==> src/rtl/dmux4_dispatch_ctrl_pkg.sv <==
// Shared constants for the 4-way dispatch controller: channel indices, mode
// encoding and the round-robin step.
package dmux4_dispatch_ctrl_pkg;

  localparam int NUM_CH = 4;

  localparam logic [1:0] CH_A = 2'd0;
  localparam logic [1:0] CH_B = 2'd1;
  localparam logic [1:0] CH_C = 2'd2;
  localparam logic [1:0] CH_D = 2'd3;

  typedef enum logic {
    MODE_SEL = 1'b0,
    MODE_RR  = 1'b1
  } mode_e;

  function automatic logic [1:0] rr_next(input logic [1:0] ptr);
    return ptr + 2'd1;
  endfunction

endpackage

==> src/rtl/DMux4Way16.sv <==
// Data steering demux: routes the input word to the output selected by sel,
// all other outputs are zero.
module DMux4Way16 #(
  parameter int WIDTH = 16
) (
  input  logic [WIDTH-1:0] in,
  input  logic [1:0]       sel,
  output logic [WIDTH-1:0] a,
  output logic [WIDTH-1:0] b,
  output logic [WIDTH-1:0] c,
  output logic [WIDTH-1:0] d
);

  always_comb begin
    a = '0;
    b = '0;
    c = '0;
    d = '0;
    case (sel)
      2'd0:    a = in;
      2'd1:    b = in;
      2'd2:    c = in;
      default: d = in;
    endcase
  end

endmodule

==> src/rtl/dispatch_slot.sv <==
// One output channel: single-entry word buffer with valid flag and a
// wrapping count of words taken by the consumer.
module dispatch_slot
  import dmux4_dispatch_ctrl_pkg::*;
#(
  parameter int WIDTH = 16,
  parameter int CNT_W = 8
) (
  input  logic             clk,
  input  logic             rst,
  input  logic             i_load,
  input  logic             i_flush,
  input  logic             i_ready,
  input  logic [WIDTH-1:0] i_data,
  output logic             o_valid,
  output logic [WIDTH-1:0] o_data,
  output logic [CNT_W-1:0] o_cnt
);

  logic             r_valid;
  logic [WIDTH-1:0] r_data;
  logic [CNT_W-1:0] r_cnt;
  logic             w_drain;

  assign w_drain = r_valid & i_ready;

  // A load wins over both drain and flush so a word accepted this cycle survives.
  always_ff @(posedge clk or posedge rst) begin
    if (rst) begin
      r_valid <= 1'b0;
      r_data  <= '0;
      r_cnt   <= '0;
    end else begin
      if (i_load)
        r_valid <= 1'b1;
      else if (i_flush || w_drain)
        r_valid <= 1'b0;
      if (i_load)
        r_data <= i_data;
      if (w_drain)
        r_cnt <= r_cnt + 1'b1;
    end
  end

  assign o_valid = r_valid;
  assign o_data  = r_data;
  assign o_cnt   = r_cnt;

endmodule

==> src/rtl/dmux4_dispatch_ctrl.sv <==
// Dispatch controller: steers a single valid/ready word stream into four
// one-entry channel buffers, by explicit select or strict round-robin.
module dmux4_dispatch_ctrl
  import dmux4_dispatch_ctrl_pkg::*;
#(
  parameter int WIDTH = 16,
  parameter int CNT_W = 8
) (
  input  logic              clk,
  input  logic              reset,
  input  logic              mode,
  input  logic              flush,
  input  logic [WIDTH-1:0]  in_data,
  input  logic [1:0]        in_sel,
  input  logic              in_valid,
  output logic              in_ready,
  output logic [WIDTH-1:0]  out_a,
  output logic [WIDTH-1:0]  out_b,
  output logic [WIDTH-1:0]  out_c,
  output logic [WIDTH-1:0]  out_d,
  output logic [NUM_CH-1:0] out_valid,
  input  logic [NUM_CH-1:0] out_ready,
  output logic [1:0]        rr_ptr,
  output logic [CNT_W-1:0]  cnt_a,
  output logic [CNT_W-1:0]  cnt_b,
  output logic [CNT_W-1:0]  cnt_c,
  output logic [CNT_W-1:0]  cnt_d
);

  logic [1:0]        r_rr;
  logic [1:0]        w_tgt;
  logic              w_accept;
  logic [NUM_CH-1:0] w_load;
  logic [NUM_CH-1:0] w_valid;
  logic [WIDTH-1:0]  w_steer [NUM_CH];
  logic [WIDTH-1:0]  w_data  [NUM_CH];
  logic [CNT_W-1:0]  w_cnt   [NUM_CH];

  assign w_tgt    = (mode_e'(mode) == MODE_RR) ? r_rr : in_sel;
  assign in_ready = ~w_valid[w_tgt] | out_ready[w_tgt] | flush;
  assign w_accept = in_valid & in_ready;

  always_comb begin
    w_load = '0;
    if (w_accept)
      w_load[w_tgt] = 1'b1;
  end

  // Flush restarts the rotation at channel a, even if a word is accepted alongside.
  always_ff @(posedge clk or posedge reset) begin
    if (reset)
      r_rr <= CH_A;
    else if (flush)
      r_rr <= CH_A;
    else if (w_accept && mode_e'(mode) == MODE_RR)
      r_rr <= rr_next(r_rr);
  end

  DMux4Way16 #(.WIDTH(WIDTH)) u_steer (
    .in  (in_data),
    .sel (w_tgt),
    .a   (w_steer[CH_A]),
    .b   (w_steer[CH_B]),
    .c   (w_steer[CH_C]),
    .d   (w_steer[CH_D])
  );

  for (genvar g = 0; g < NUM_CH; g++) begin : g_slot
    dispatch_slot #(.WIDTH(WIDTH), .CNT_W(CNT_W)) u_slot (
      .clk     (clk),
      .rst     (reset),
      .i_load  (w_load[g]),
      .i_flush (flush),
      .i_ready (out_ready[g]),
      .i_data  (w_steer[g]),
      .o_valid (w_valid[g]),
      .o_data  (w_data[g]),
      .o_cnt   (w_cnt[g])
    );
  end

  assign out_valid = w_valid;
  assign rr_ptr    = r_rr;
  assign out_a     = w_data[CH_A];
  assign out_b     = w_data[CH_B];
  assign out_c     = w_data[CH_C];
  assign out_d     = w_data[CH_D];
  assign cnt_a     = w_cnt[CH_A];
  assign cnt_b     = w_cnt[CH_B];
  assign cnt_c     = w_cnt[CH_C];
  assign cnt_d     = w_cnt[CH_D];

endmodule

==> config.mk <==
export PLATFORM = asap7
export DESIGN_NAME = dmux4_dispatch_ctrl
export DESIGN_NICKNAME = d
export VERILOG_FILES = /design/src/rtl/dmux4_dispatch_ctrl_pkg.sv /design/src/rtl/DMux4Way16.sv /design/src/rtl/dispatch_slot.sv /design/src/rtl/dmux4_dispatch_ctrl.sv
export SDC_FILE = /design/constraint.sdc
export NUM_CORES = 1
export LEC_CHECK = 0
export ABC_CLOCK_PERIOD_IN_PS = 960
export BUFFER_PORTS_ARGS = -buffer_cell BUFx2_ASAP7_75t_R
export CAP_MARGIN = 10
export CORE_ASPECT_RATIO = 0.6
export CORE_MARGIN = 3
export CORE_UTILIZATION = 24
export CORNER = TC
export CTS_BUF_LIST = BUFx2_ASAP7_75t_R BUFx4_ASAP7_75t_R BUFx8_ASAP7_75t_R
export CTS_CLUSTER_SIZE = 10
export DETAILED_ROUTE_END_ITERATION = 10
export PLACE_DENSITY_LB_ADDON = 0.08
export SETUP_SLACK_MARGIN = 40.0
export SYNTH_ARGS = -nofsm -noshare
export SYNTH_HDL_FRONTEND = slang
export SYNTH_SLANG_ARGS = --single-unit
==> constraint.sdc <==
# times in ps, capacitances in fF
create_clock -name clk -period 960 [get_ports clk]
set_input_delay 144 -clock clk [delete_from_list [all_inputs] [get_ports clk]]
set_output_delay 144 -clock clk [all_outputs]
set_load 1 [all_outputs]
==> results by group, run 1 <==
Outcome
  – Status: completed

Timing
  – F_max: around 1.6 GHz
  – Slew headroom: 0.264
  – RSZ-0062 raised after global routing: false
  – TNS Setup: 0 ps
  – Slew Viols, Final: 0
  – Fin crit period: roughly 610 ps
  – Final Hold Viols: 0
  – # setup viols final: 0
  – Worst-margin pin slew: 235 ps
  – Final Cycle Share: 0.634
  – Layout Skew: 3.44 ps

Placement
  – Hpwl dp: 1640 microns
  – Routability cong.: 0.532
  – IO buf count: 129

Global routing
  – Largest net degree at the start of global routing: 73
  – Total grt overflow: 0
  – Vias in the first global route: 4615
  – First-pass GRT wire length: 3050 microns
  – Total routing usage reported by global routing: 0.0479

Critical path
  – Cell with the most instances on the worst path: BUFx2
  – Reg2reg path depth: 8
  – Worst path cell trace: BUFx2 > INVx1 > NAND2x1 > AND3x1 > AO211x2 > AO21x2 > BUFx3 > BUFx2
  – Max incr delay on CP: about 73 ps
  – WP data arrival: 464 ps
  – Launch point of the worst path: mode
  – Crit Path Category: input port to primary output
  – CP Launch Type: input port
  – Worst R2R Start: rr_ptr[0]
  – Critical R2R Capture: g_slot[2].u_slot.o_data[0]
  – Worst path slowest cell: BUFx3
  – FF-to-FF setup slack: 495 ps
  – Critical Path End Type: primary output
  – CP max FO: 72
  – Worst Setup EP: in_ready
  – WP data required: around 800 ps

Cells and area
  – Fin util: 0.311
  – Share of cells above drive strength 1: 0.319
  – Most common cell after layout, fill and taps aside: BUFx2
  – # diodes: 0
  – Commonest cells after routing, fill and taps aside: BUFx2 (129), INVx1 (105), DFFASRHQNx1 (102), TIEHIx1 (102), AND3x1 (75)
  – Layout Nets: 721
  – Synth-to-layout area growth: 24.1%

Pwr
  – Sw frac: 0.334
  – Switching power: 0.128 mW
  – Leakage: 58.2 nW
  – Peak supply drop: 1370 uV
  – Power share of the clock group: 0.217
  – Sequential Power Share: 0.432
  – Comb pwr share: 0.351
  – Pint: 0.255 mW
  – PD cells: 4440 nW/um^2

Drt
  – M2 WL: 876 microns
  – Vias: 5035
  – DRT Wirelength: 2160 microns
  – Average wire per standard cell: 2.72 microns
  – M3 Routed Length: 909 microns
  – Pre-antenna DRT Iters: 4
  – DR iter-0 viols: 74
  – M4 WL: 184 microns
  – Final ANT Viol Nets: 0
  – Remaining DRCs: 0
  – Drt via density: 6.35

CTS
  – Cts repair resizes: 0
  – Cts bufs inserted: 9
  – Hold Buf Count CTS: 0
  – Clock Tree Buf Depth: 2
  – Worst skew pair latency: 57 ps
  – Setup Fix Bufs, Post-CTS: 0
  – H-tree levels: 3
  – Root Buffer: BUFx8
  – Sink Count: just over 100
  – Reg clk slew, reported paths: 21 ps
  – CTS tree: done

Yosys
  – Synth unique cells: 28
  – Post-Synthesis Cells: 472
  – Synth Warn #: 1
  – Synth Area per Inst: 0.148 sq um
  – Asr flop ratio synth: 1.00
  – Cell area after synthesis: slightly below 70 sq um
  – Post-synthesis sequential area ratio: 0.555
  – Top FF cell, synth: DFFASRHQNx1
  – Synthesized flop and latch total: 102

Die
  – IO Pins: 130
  – Chip height: 19.2 microns
  – FP Rows: 47
  – Core area: between 200 and 300 sq um
  – Die Width: between 20 and 30 microns
  – Initial core utilization: 0.250
  – Die footprint: about 540 sq um

Run
  – Maxcap violations: 0

Hold path
  – Worst Hold Class: flop to flop
==> metrics by stage <==
step | instance area (sq um) | total power [mW] | std cells | worst slack, ps | hold WS, ps
5_1_grt | 86.4 | 0.403 | 793 | 345 | 71.8
6_report | 86.4 | 0.384 | 793 | 352 | 69.3
3_3_place_gp | 84.2 | 0.307 | 777 | 372 | 69.8
4_1_cts | 86.4 | 0.392 | 793 | 369 | 69.6
3_5_place_dp | 84.2 | 0.308 | 777 | 369 | 69.6
2_1_floorplan | 74.1 | 0.251 | 573 | 465 | 67.9
==> how the worst min path moves through the flow <==
stage,startpoint,to,slack (ps),depth (start not counted)
after floorplan,g_slot[0].u_slot.o_valid,g_slot[0].u_slot.o_valid,68,2
after global placement,g_slot[1].u_slot.o_data[15],g_slot[1].u_slot.o_data[15],70,2
after detailed placement,g_slot[0].u_slot.o_data[9],g_slot[0].u_slot.o_data[9],70,2
after CTS,g_slot[0].u_slot.o_data[9],g_slot[0].u_slot.o_data[9],70,2
after global routing,g_slot[3].u_slot.o_data[15],g_slot[3].u_slot.o_data[15],72,2
final,g_slot[0].u_slot.o_data[9],g_slot[0].u_slot.o_data[9],69,2
==> sequential cells by signal (all words and copies together) (netlist names) <==
signal	count
g_slot.u_slot.o_valid	4
g_slot.u_slot.o_cnt	32
g_slot.u_slot.o_data	64
rr_ptr	2
==> synthesized netlist by cell type (all sizes together) (3+ instances only) <==
library cell	instances	share of area
OR3	12	0.015
AO21	69	0.090
BUF	21	0.031
DFFASRHQN	102	0.56
NOR2	6	0.0075
OA21	5	0.0073
NAND2	16	0.024
INV	108	0.068
OAI21	4	0.0067
XNOR2	24	0.055
AND2	9	0.011
AND3	76	0.096
AOI21	3	0.0050
OR2	9	0.011
==> area by class of cell <==
| cell class | count | area, sq um |
|---|---|---|
| Fill cell | 1382 | 192 |
| Inverter | 108 | 4.80 |
| Timing Repair Buffer | 131 | 9.58 |
| Tie cell | 102 | 4.46 |
| Tap cell | 94 | 2.74 |
| Clock inverter | 6 | 0.437 |
| Clock buffer | 10 | 1.75 |
| Multi-Input combinational cell | 240 | 24.0 |
| Sequential cell | 102 | 38.7 |
==> per-layer routing <==
| layer | vias to the layer above | track usage |
|---|---|---|
| M1 | 1817 | - |
| M2 | 2832 | 0.101 |
| M3 | 268 | 0.0826 |
| M4 | 116 | 0.0275 |
| M5 | 2 | 0.0255 |
| M6 | 0 | 0 |
| M7 | - | 0 |
==> power by group through the flow <==
| stage | sequential [mW] | clock [mW] | combinational, mW |
|---|---|---|---|
| after floorplan | 0.168 | 0 | 0.0840 |
| after global placement | 0.169 | 0 | 0.138 |
| after detailed placement | 0.169 | 0 | 0.139 |
| after CTS | 0.166 | 0.0859 | 0.140 |
| after global routing | 0.168 | 0.0901 | 0.145 |
| final | 0.166 | 0.0833 | 0.135 |
==> kinds of logic after synthesis <==
kind of cell | Yosys count | synth area share
xor+xnor | 24 | 0.0553
other cells | 1 | 0.000628
buf+inv | 129 | 0.0999
flops | 102 | 0.555
compound gates | 85 | 0.120
simple gates | 131 | 0.170
==> critical path, delay by kind of cell <==
kind	cells	cell delay [ps]
buf+inv	4	175
simple gates	2	62
compound gates	2	44
(Power assumes the default switching activity.)
==> run 2: changes to the inputs <==
--- a/config.mk
+++ b/config.mk
@@ -5,7 +5,7 @@
 export SDC_FILE = /design/constraint.sdc
 export NUM_CORES = 1
 export LEC_CHECK = 0
-export ABC_CLOCK_PERIOD_IN_PS = 960
+export ABC_CLOCK_PERIOD_IN_PS = 591
 export BUFFER_PORTS_ARGS = -buffer_cell BUFx2_ASAP7_75t_R
 export CAP_MARGIN = 10
 export CORE_ASPECT_RATIO = 0.6
==> constraint.sdc (replaced) <==
# times in ps, capacitances in fF
create_clock -name clk -period 591 [get_ports clk]
set_input_delay 88.65 -clock clk [delete_from_list [all_inputs] [get_ports clk]]
set_output_delay 88.65 -clock clk [all_outputs]
set_load 1 [all_outputs]
==> results by group, run 2 (synthesized netlist as in run 1, its figures left out) <==
Outcome
  – Status: completed (unchanged)

CTS
  – Root Buffer: BUFx8 (unchanged)
  – Hold Buf Count CTS: 0 (unchanged)
  – CTS tree: done (unchanged)
  – Cts bufs inserted: 9 (unchanged)
  – H-tree levels: 3 (unchanged)
  – Setup Fix Bufs, Post-CTS: 0 (unchanged)
  – Sink Count: 102 (unchanged)
  – Cts repair resizes: 0 (unchanged)
  – Worst skew pair latency: 57 ps (about the same)
  – Clock Tree Buf Depth: 2 (unchanged)
  – Reg clk slew, reported paths: 19 ps (was 21 ps)

Drt
  – DRT Wirelength: 2120 microns (was 2160 microns)
  – DR iter-0 viols: 108 (was 74)
  – Final ANT Viol Nets: 0 (unchanged)
  – Vias: 4989 (was 5035)
  – Drt via density: 6.29 (was 6.35)
  – Remaining DRCs: 0 (unchanged)
  – Pre-antenna DRT Iters: 4 (unchanged)
  – Average wire per standard cell: 2.67 microns (was 2.72 microns)

Cells and area
  – Fin cells: 793 (unchanged)
  – Number of flip-flops in the largest register: 64 (unchanged)
  – Share of cells above drive strength 1: 0.319 (unchanged)
  – # diodes: 0 (unchanged)
  – Layout Nets: 721 (unchanged)
  – Commonest cells after routing, fill and taps aside: BUFx2 (130), INVx1 (105), DFFASRHQNx1 (102), TIEHIx1 (102), AND3x1 (75) (was BUFx2 (129), INVx1 (105), DFFASRHQNx1 (102), TIEHIx1 (102), AND3x1 (75))
  – Synth-to-layout area growth: 24.4% (was 24.1%)
  – Most common cell after layout, fill and taps aside: BUFx2 (unchanged)
  – Fillers: 1342 (was 1382)

Timing
  – Final WS setup: 111 ps (was 352 ps)
  – Worst Hold Margin: 60.5 ps (was 69.3 ps)
  – Worst-margin pin slew: 204 ps (was 235 ps)
  – Layout Skew: 3.82 ps (was 3.44 ps)
  – Slew headroom: 0.362 (was 0.264)
  – Final Cycle Share: 0.812
  – TNS Setup: 0 ps (unchanged)
  – Final Hold Viols: 0 (unchanged)
  – # setup viols final: 0 (unchanged)
  – Slew Viols, Final: 0 (unchanged)
  – F_max: 2.08 GHz
  – RSZ-0062 raised after global routing: false (unchanged)
  – Fin crit period: 480 ps

Critical path
  – Crit Path Category: flop to primary output (was input port to primary output)
  – CP Launch Type: flop (was input port)
  – Critical Path End Type: primary output (unchanged)
  – Worst R2R Start: rr_ptr[0] (unchanged)
  – Reg2reg path depth: 7 (was 8)
  – WP data arrival: 392 ps (was 464 ps)
  – CP max FO: 43 (was 72)
  – WP data required: 502 ps (was 816 ps)
  – FF-to-FF setup slack: 164 ps (was 495 ps)
  – Critical R2R Capture: g_slot[1].u_slot.o_data[15] (was g_slot[2].u_slot.o_data[0])

Placement
  – Inst Count DP: 777 (unchanged)
  – Routability cong.: 0.537 (was 0.532)
  – Worst slack, placed: 119 ps (was 369 ps)
  – IO buf count: 129 (unchanged)
  – Hpwl dp: 1630 microns (was 1640 microns)

Pwr
  – Comb pwr share: 0.344 (was 0.351)
  – Pwr Total: 0.629 mW (was 0.384 mW)
  – Peak supply drop: 1750 uV (was 1370 uV)
  – Sequential Power Share: 0.429 (was 0.432)
  – Sw frac: 0.324 (was 0.334)
  – PD cells: 7260 nW/um^2 (was 4440 nW/um^2)
  – Switching power: 0.204 mW (was 0.128 mW)
  – Power share of the clock group: 0.227 (was 0.217)
  – Leakage: 58.6 nW (was 58.2 nW)
  – Pint: 0.426 mW (was 0.255 mW)

Global routing
  – Vias in the first global route: 4579 (was 4615)
  – First-pass GRT wire length: 3040 microns (was 3050 microns)
  – Total routing usage reported by global routing: 0.0471 (was 0.0479)
  – Largest net degree at the start of global routing: 60 (was 73)
  – Total grt overflow: 0 (unchanged)

Hold path
  – Hold_sp: out_ready[2] (was g_slot[0].u_slot.o_data[9])
  – Worst hold path cell count: 3 (was 2)
  – Hold endpoint: g_slot[2].u_slot.o_valid (was g_slot[0].u_slot.o_data[9])
  – Worst Hold Class: input port to flop (was flop to flop)

Die
  – Core area: 278 sq um (unchanged)
  – Chip height: 19.2 microns (unchanged)
  – Initial core utilization: 0.250 (unchanged)
  – Die footprint: 537 sq um (unchanged)
  – Die Width: 28.0 microns (unchanged)
  – FP Rows: 47 (unchanged)
  – IO Pins: 130 (unchanged)

Run
  – Maxcap violations: 0 (unchanged)
==> run 2: changes by cell type in the layout (fill, tap and decap cells not counted) <==
cell / before / now
INVx2: 3 / 2
BUFx3: 2 / 1
BUFx2: 129 / 130
BUFx8: 10 / 12
BUFx6f: 0 / 1
INVx4: 2 / 0
==> run 2: worst max-delay path, stage by stage (launching register included) <==
cell and delay (ps):
DFFASRHQNx1 73, INVx3 17, AND2x2 27, AO33x2 42, OR4x1 38, AO21x2 80, BUFx2 49
==> run 2: routing by layer <==
layer	global-route usage	vias up	wire, microns
M1	-	1817	-
M7	0	-	0
M4	0.0238	105	176
M2	0.101	2820	857
M3	0.0837	245	911
M5	0.0234	2	172
M6	0	0	0
==> run 2: cell type report <==
cell class | instances | area, sq um | share of cell area
clock buffers | 13 | 2.17 | 0.0251
clock inverters | 3 | 0.204 | 0.00235
inverters | 108 | 4.80 | 0.0553
multi-input cells | 240 | 24.0 | 0.277
flip-flops and latches | 102 | 38.7 | 0.446
well taps | 94 | 2.74 | 0.0316
tie cells | 102 | 4.46 | 0.0515
repair buffers | 131 | 9.64 | 0.111
==> run 2: worst max path at each step <==
stage          startpoint                           to  slack (ps)  depth (start not counted)
6_report        rr_ptr[0]                     in_ready         111                          6
5_1_grt         rr_ptr[0]                     in_ready          96                          6
4_1_cts         rr_ptr[0]                     in_ready         106                          6
3_5_place_dp         mode  g_slot[1].u_slot.o_data[11]         119                          9
3_3_place_gp         mode   g_slot[2].u_slot.o_data[9]         124                          9
2_1_floorplan        mode                     in_ready         206                          8
==> run 2: metrics by stage <==
| step | utilization | cell area [sq um] |
|---|---|---|
| global placement | 0.303 | 84.3 |
| detailed placement | 0.303 | 84.3 |
| finish | 0.312 | 86.7 |
| global route | 0.312 | 86.7 |
| CTS | 0.312 | 86.7 |
| floorplan | - | 74.1 |
==> run 2: power groups by stage <==
stage / combinational [mW] / sequential [mW] / clock (mW)
3_5_place_dp: 0.225 / 0.275 / 0
5_1_grt: 0.235 / 0.273 / 0.154
4_1_cts: 0.226 / 0.270 / 0.148
6_report: 0.217 / 0.270 / 0.143
3_3_place_gp: 0.224 / 0.274 / 0
2_1_floorplan: 0.136 / 0.272 / 0
==> run 3: changes to the inputs <==
--- a/config.mk
+++ b/config.mk
@@ -5,7 +5,7 @@
 export SDC_FILE = /design/constraint.sdc
 export NUM_CORES = 1
 export LEC_CHECK = 0
-export ABC_CLOCK_PERIOD_IN_PS = 591
+export ABC_CLOCK_PERIOD_IN_PS = 470
 export BUFFER_PORTS_ARGS = -buffer_cell BUFx2_ASAP7_75t_R
 export CAP_MARGIN = 10
 export CORE_ASPECT_RATIO = 0.6
==> constraint.sdc (replaced) <==
# times in ps, capacitances in fF
create_clock -name clk -period 470 [get_ports clk]
set_input_delay 70.5 -clock clk [delete_from_list [all_inputs] [get_ports clk]]
set_output_delay 70.5 -clock clk [all_outputs]
set_load 1 [all_outputs]
==> results by group, run 3 (synthesized netlist as in run 1, its figures left out) <==
Timing
  – Slew Viols, Final: 0 (unchanged)
  – F_max: 2.54 GHz
  – Final Cycle Share: 0.839
  – Slew headroom: 0.376 (was 0.362)
  – Worst-margin pin slew: 200 ps (was 204 ps)
  – RSZ-0062 raised after global routing: false (unchanged)
  – Worst Hold Margin: 34.4 ps (was 60.5 ps)
  – Layout Skew: 4.25 ps (was 3.82 ps)
  – Final Hold Viols: 0 (unchanged)
  – Final WS setup: 75.9 ps (was 111 ps)
  – # setup viols final: 0 (unchanged)
  – TNS Setup: 0 ps (unchanged)
  – Fin crit period: 394 ps

Critical path
  – CP bufs+invs: 2 (unchanged)
  – WP data arrival: 324 ps (was 392 ps)
  – CP max FO: 5 (was 43)
  – Worst Setup EP: in_ready (unchanged)
  – CP Launch Type: flop (unchanged)
  – Critical R2R Capture: g_slot[1].u_slot.o_data[1] (was g_slot[1].u_slot.o_data[15])
  – Family with the most delay on the worst path: compound AO/OA/AOI/OAI gates (unchanged)
  – Worst path slowest cell: DFFASRHQNx1 (was AO21x2)
  – Critical Path End Type: primary output (unchanged)
  – Launch point of the worst path: rr_ptr[0] (unchanged)
  – WP data required: 400 ps (was 502 ps)
  – Worst path cell trace: INVx3 > AND2x2 > AO33x2 > OR4x1 > AO21x2 > BUFx2 (unchanged)
  – Reg2reg path depth: 9 (was 7)
  – Max incr delay on CP: 73 ps (was 80 ps)
  – Worst R2R Start: rr_ptr[0] (unchanged)
  – FF-to-FF setup slack: 83 ps (was 164 ps)
  – Crit Path Category: flop to primary output (unchanged)
  – Crit path depth: 6 (unchanged)

Drt
  – Remaining DRCs: 0 (unchanged)
  – DRT Wirelength: 2150 microns (was 2120 microns)
  – Average wire per standard cell: 2.70 microns (was 2.67 microns)
  – DR iter-0 viols: 121 (was 108)
  – Final ANT Viol Nets: 0 (unchanged)
  – Vias: 5055 (was 4989)
  – Drt via density: 6.33 (was 6.29)
  – Pre-antenna DRT Iters: 4 (unchanged)

CTS
  – Cts repair resizes: 0 (unchanged)
  – Cts bufs inserted: 9 (unchanged)
  – Worst skew pair latency: 57 ps (about the same)
  – Root Buffer: BUFx8 (unchanged)
  – Reg clk slew, reported paths: 20 ps (was 19 ps)
  – Clock Tree Buf Depth: 2 (unchanged)
  – H-tree levels: 3 (unchanged)
  – CTS tree: done (unchanged)
  – Setup Fix Bufs, Post-CTS: 1 (was 0)
  – Sink Count: 102 (unchanged)
  – Hold Buf Count CTS: 0 (unchanged)

Die
  – Die Width: 28.0 microns (unchanged)
  – Chip height: 19.2 microns (unchanged)
  – FP Rows: 47 (unchanged)
  – Core area: 278 sq um (unchanged)
  – IO Pins: 130 (unchanged)
  – Initial core utilization: 0.250 (unchanged)
  – Die footprint: 537 sq um (unchanged)

Pwr
  – Pwr Total: 0.792 mW (was 0.629 mW)
  – Peak supply drop: 2370 uV (was 1750 uV)
  – Leakage: 59.2 nW (was 58.6 nW)
  – PD cells: 9100 nW/um^2 (was 7260 nW/um^2)

Global routing
  – First-pass GRT wire length: 3100 microns (was 3040 microns)
  – Vias in the first global route: 4652 (was 4579)
  – Largest net degree at the start of global routing: 53 (was 60)
  – Total grt overflow: 0 (unchanged)
  – Total routing usage reported by global routing: 0.0482 (was 0.0471)

Cells and area
  – Fin cells: 798 (was 793)
  – Synth-to-layout area growth: 25.0% (was 24.4%)
  – Finished layout cell area: 87.1 sq um (was 86.7 sq um)
  – Number of flip-flops in the largest register: 64 (unchanged)
  – Share of cells above drive strength 1: 0.322 (was 0.319)
  – Fin util: 0.313 (was 0.312)
  – # diodes: 0 (unchanged)
  – Commonest cells after routing, fill and taps aside: BUFx2 (130), INVx1 (105), DFFASRHQNx1 (102), TIEHIx1 (102), AND3x1 (75) (unchanged)
  – Layout Nets: 726 (was 721)
  – Most common cell after layout, fill and taps aside: BUFx2 (unchanged)

Placement
  – Routability cong.: 0.541 (was 0.537)
  – Inst Count DP: 780 (was 777)
  – Hpwl dp: 1670 microns (was 1630 microns)
  – IO buf count: 129 (unchanged)
  – Dpl cell area: 84.5 sq um (was 84.3 sq um)
  – Worst slack, placed: 58.1 ps (was 119 ps)

Run
  – Maxcap violations: 0 (unchanged)

Outcome
  – Status: completed (unchanged)

Hold path
  – Worst Hold Class: input port to asynchronous set/reset pin (was input port to flop)
run 3: cell type report:
class                           instances  area, sq um
Clock buffer                           13         2.17
Clock inverter                          3        0.204
Fill cell                            1377          191
Inverter                              108         4.80
Multi-Input combinational cell        241         24.1
Sequential cell                       102         38.7
Tap cell                               94         2.74
Tie cell                              102         4.46
Timing Repair Buffer                  135         9.93
run 3: worst min path at each step:
stage | from | to | slack [ps] | cells past startpoint
floorplan | g_slot[0].u_slot.o_valid | g_slot[0].u_slot.o_valid | 68 | 2
global placement | g_slot[1].u_slot.o_data[5] | g_slot[1].u_slot.o_data[5] | 70 | 2
detailed placement | g_slot[0].u_slot.o_data[5] | g_slot[0].u_slot.o_data[5] | 70 | 2
CTS | out_ready[0] | g_slot[0].u_slot.o_cnt[0] | 40 | 3
global route | reset | g_slot[3].u_slot.o_cnt[7] | 33 | 2
finish | reset | g_slot[3].u_slot.o_cnt[7] | 34 | 2
run 3: where the power goes:
group	internal, mW	switching, mW
Combinational	0.137	0.138
Sequential	0.308	0.0307
Clock	0.0908	0.0871
Total	0.536	0.256
run 3: routing by layer:
metal	share of wire	track usage	up-vias	routed length (microns)
M1	-	-	1829	-
M2	0.40	0.102	2856	858
M3	0.44	0.0885	258	942
M4	0.082	0.0233	110	177
M5	0.081	0.0234	2	174
M6	0	0	0	0
M7	0	0	-	0
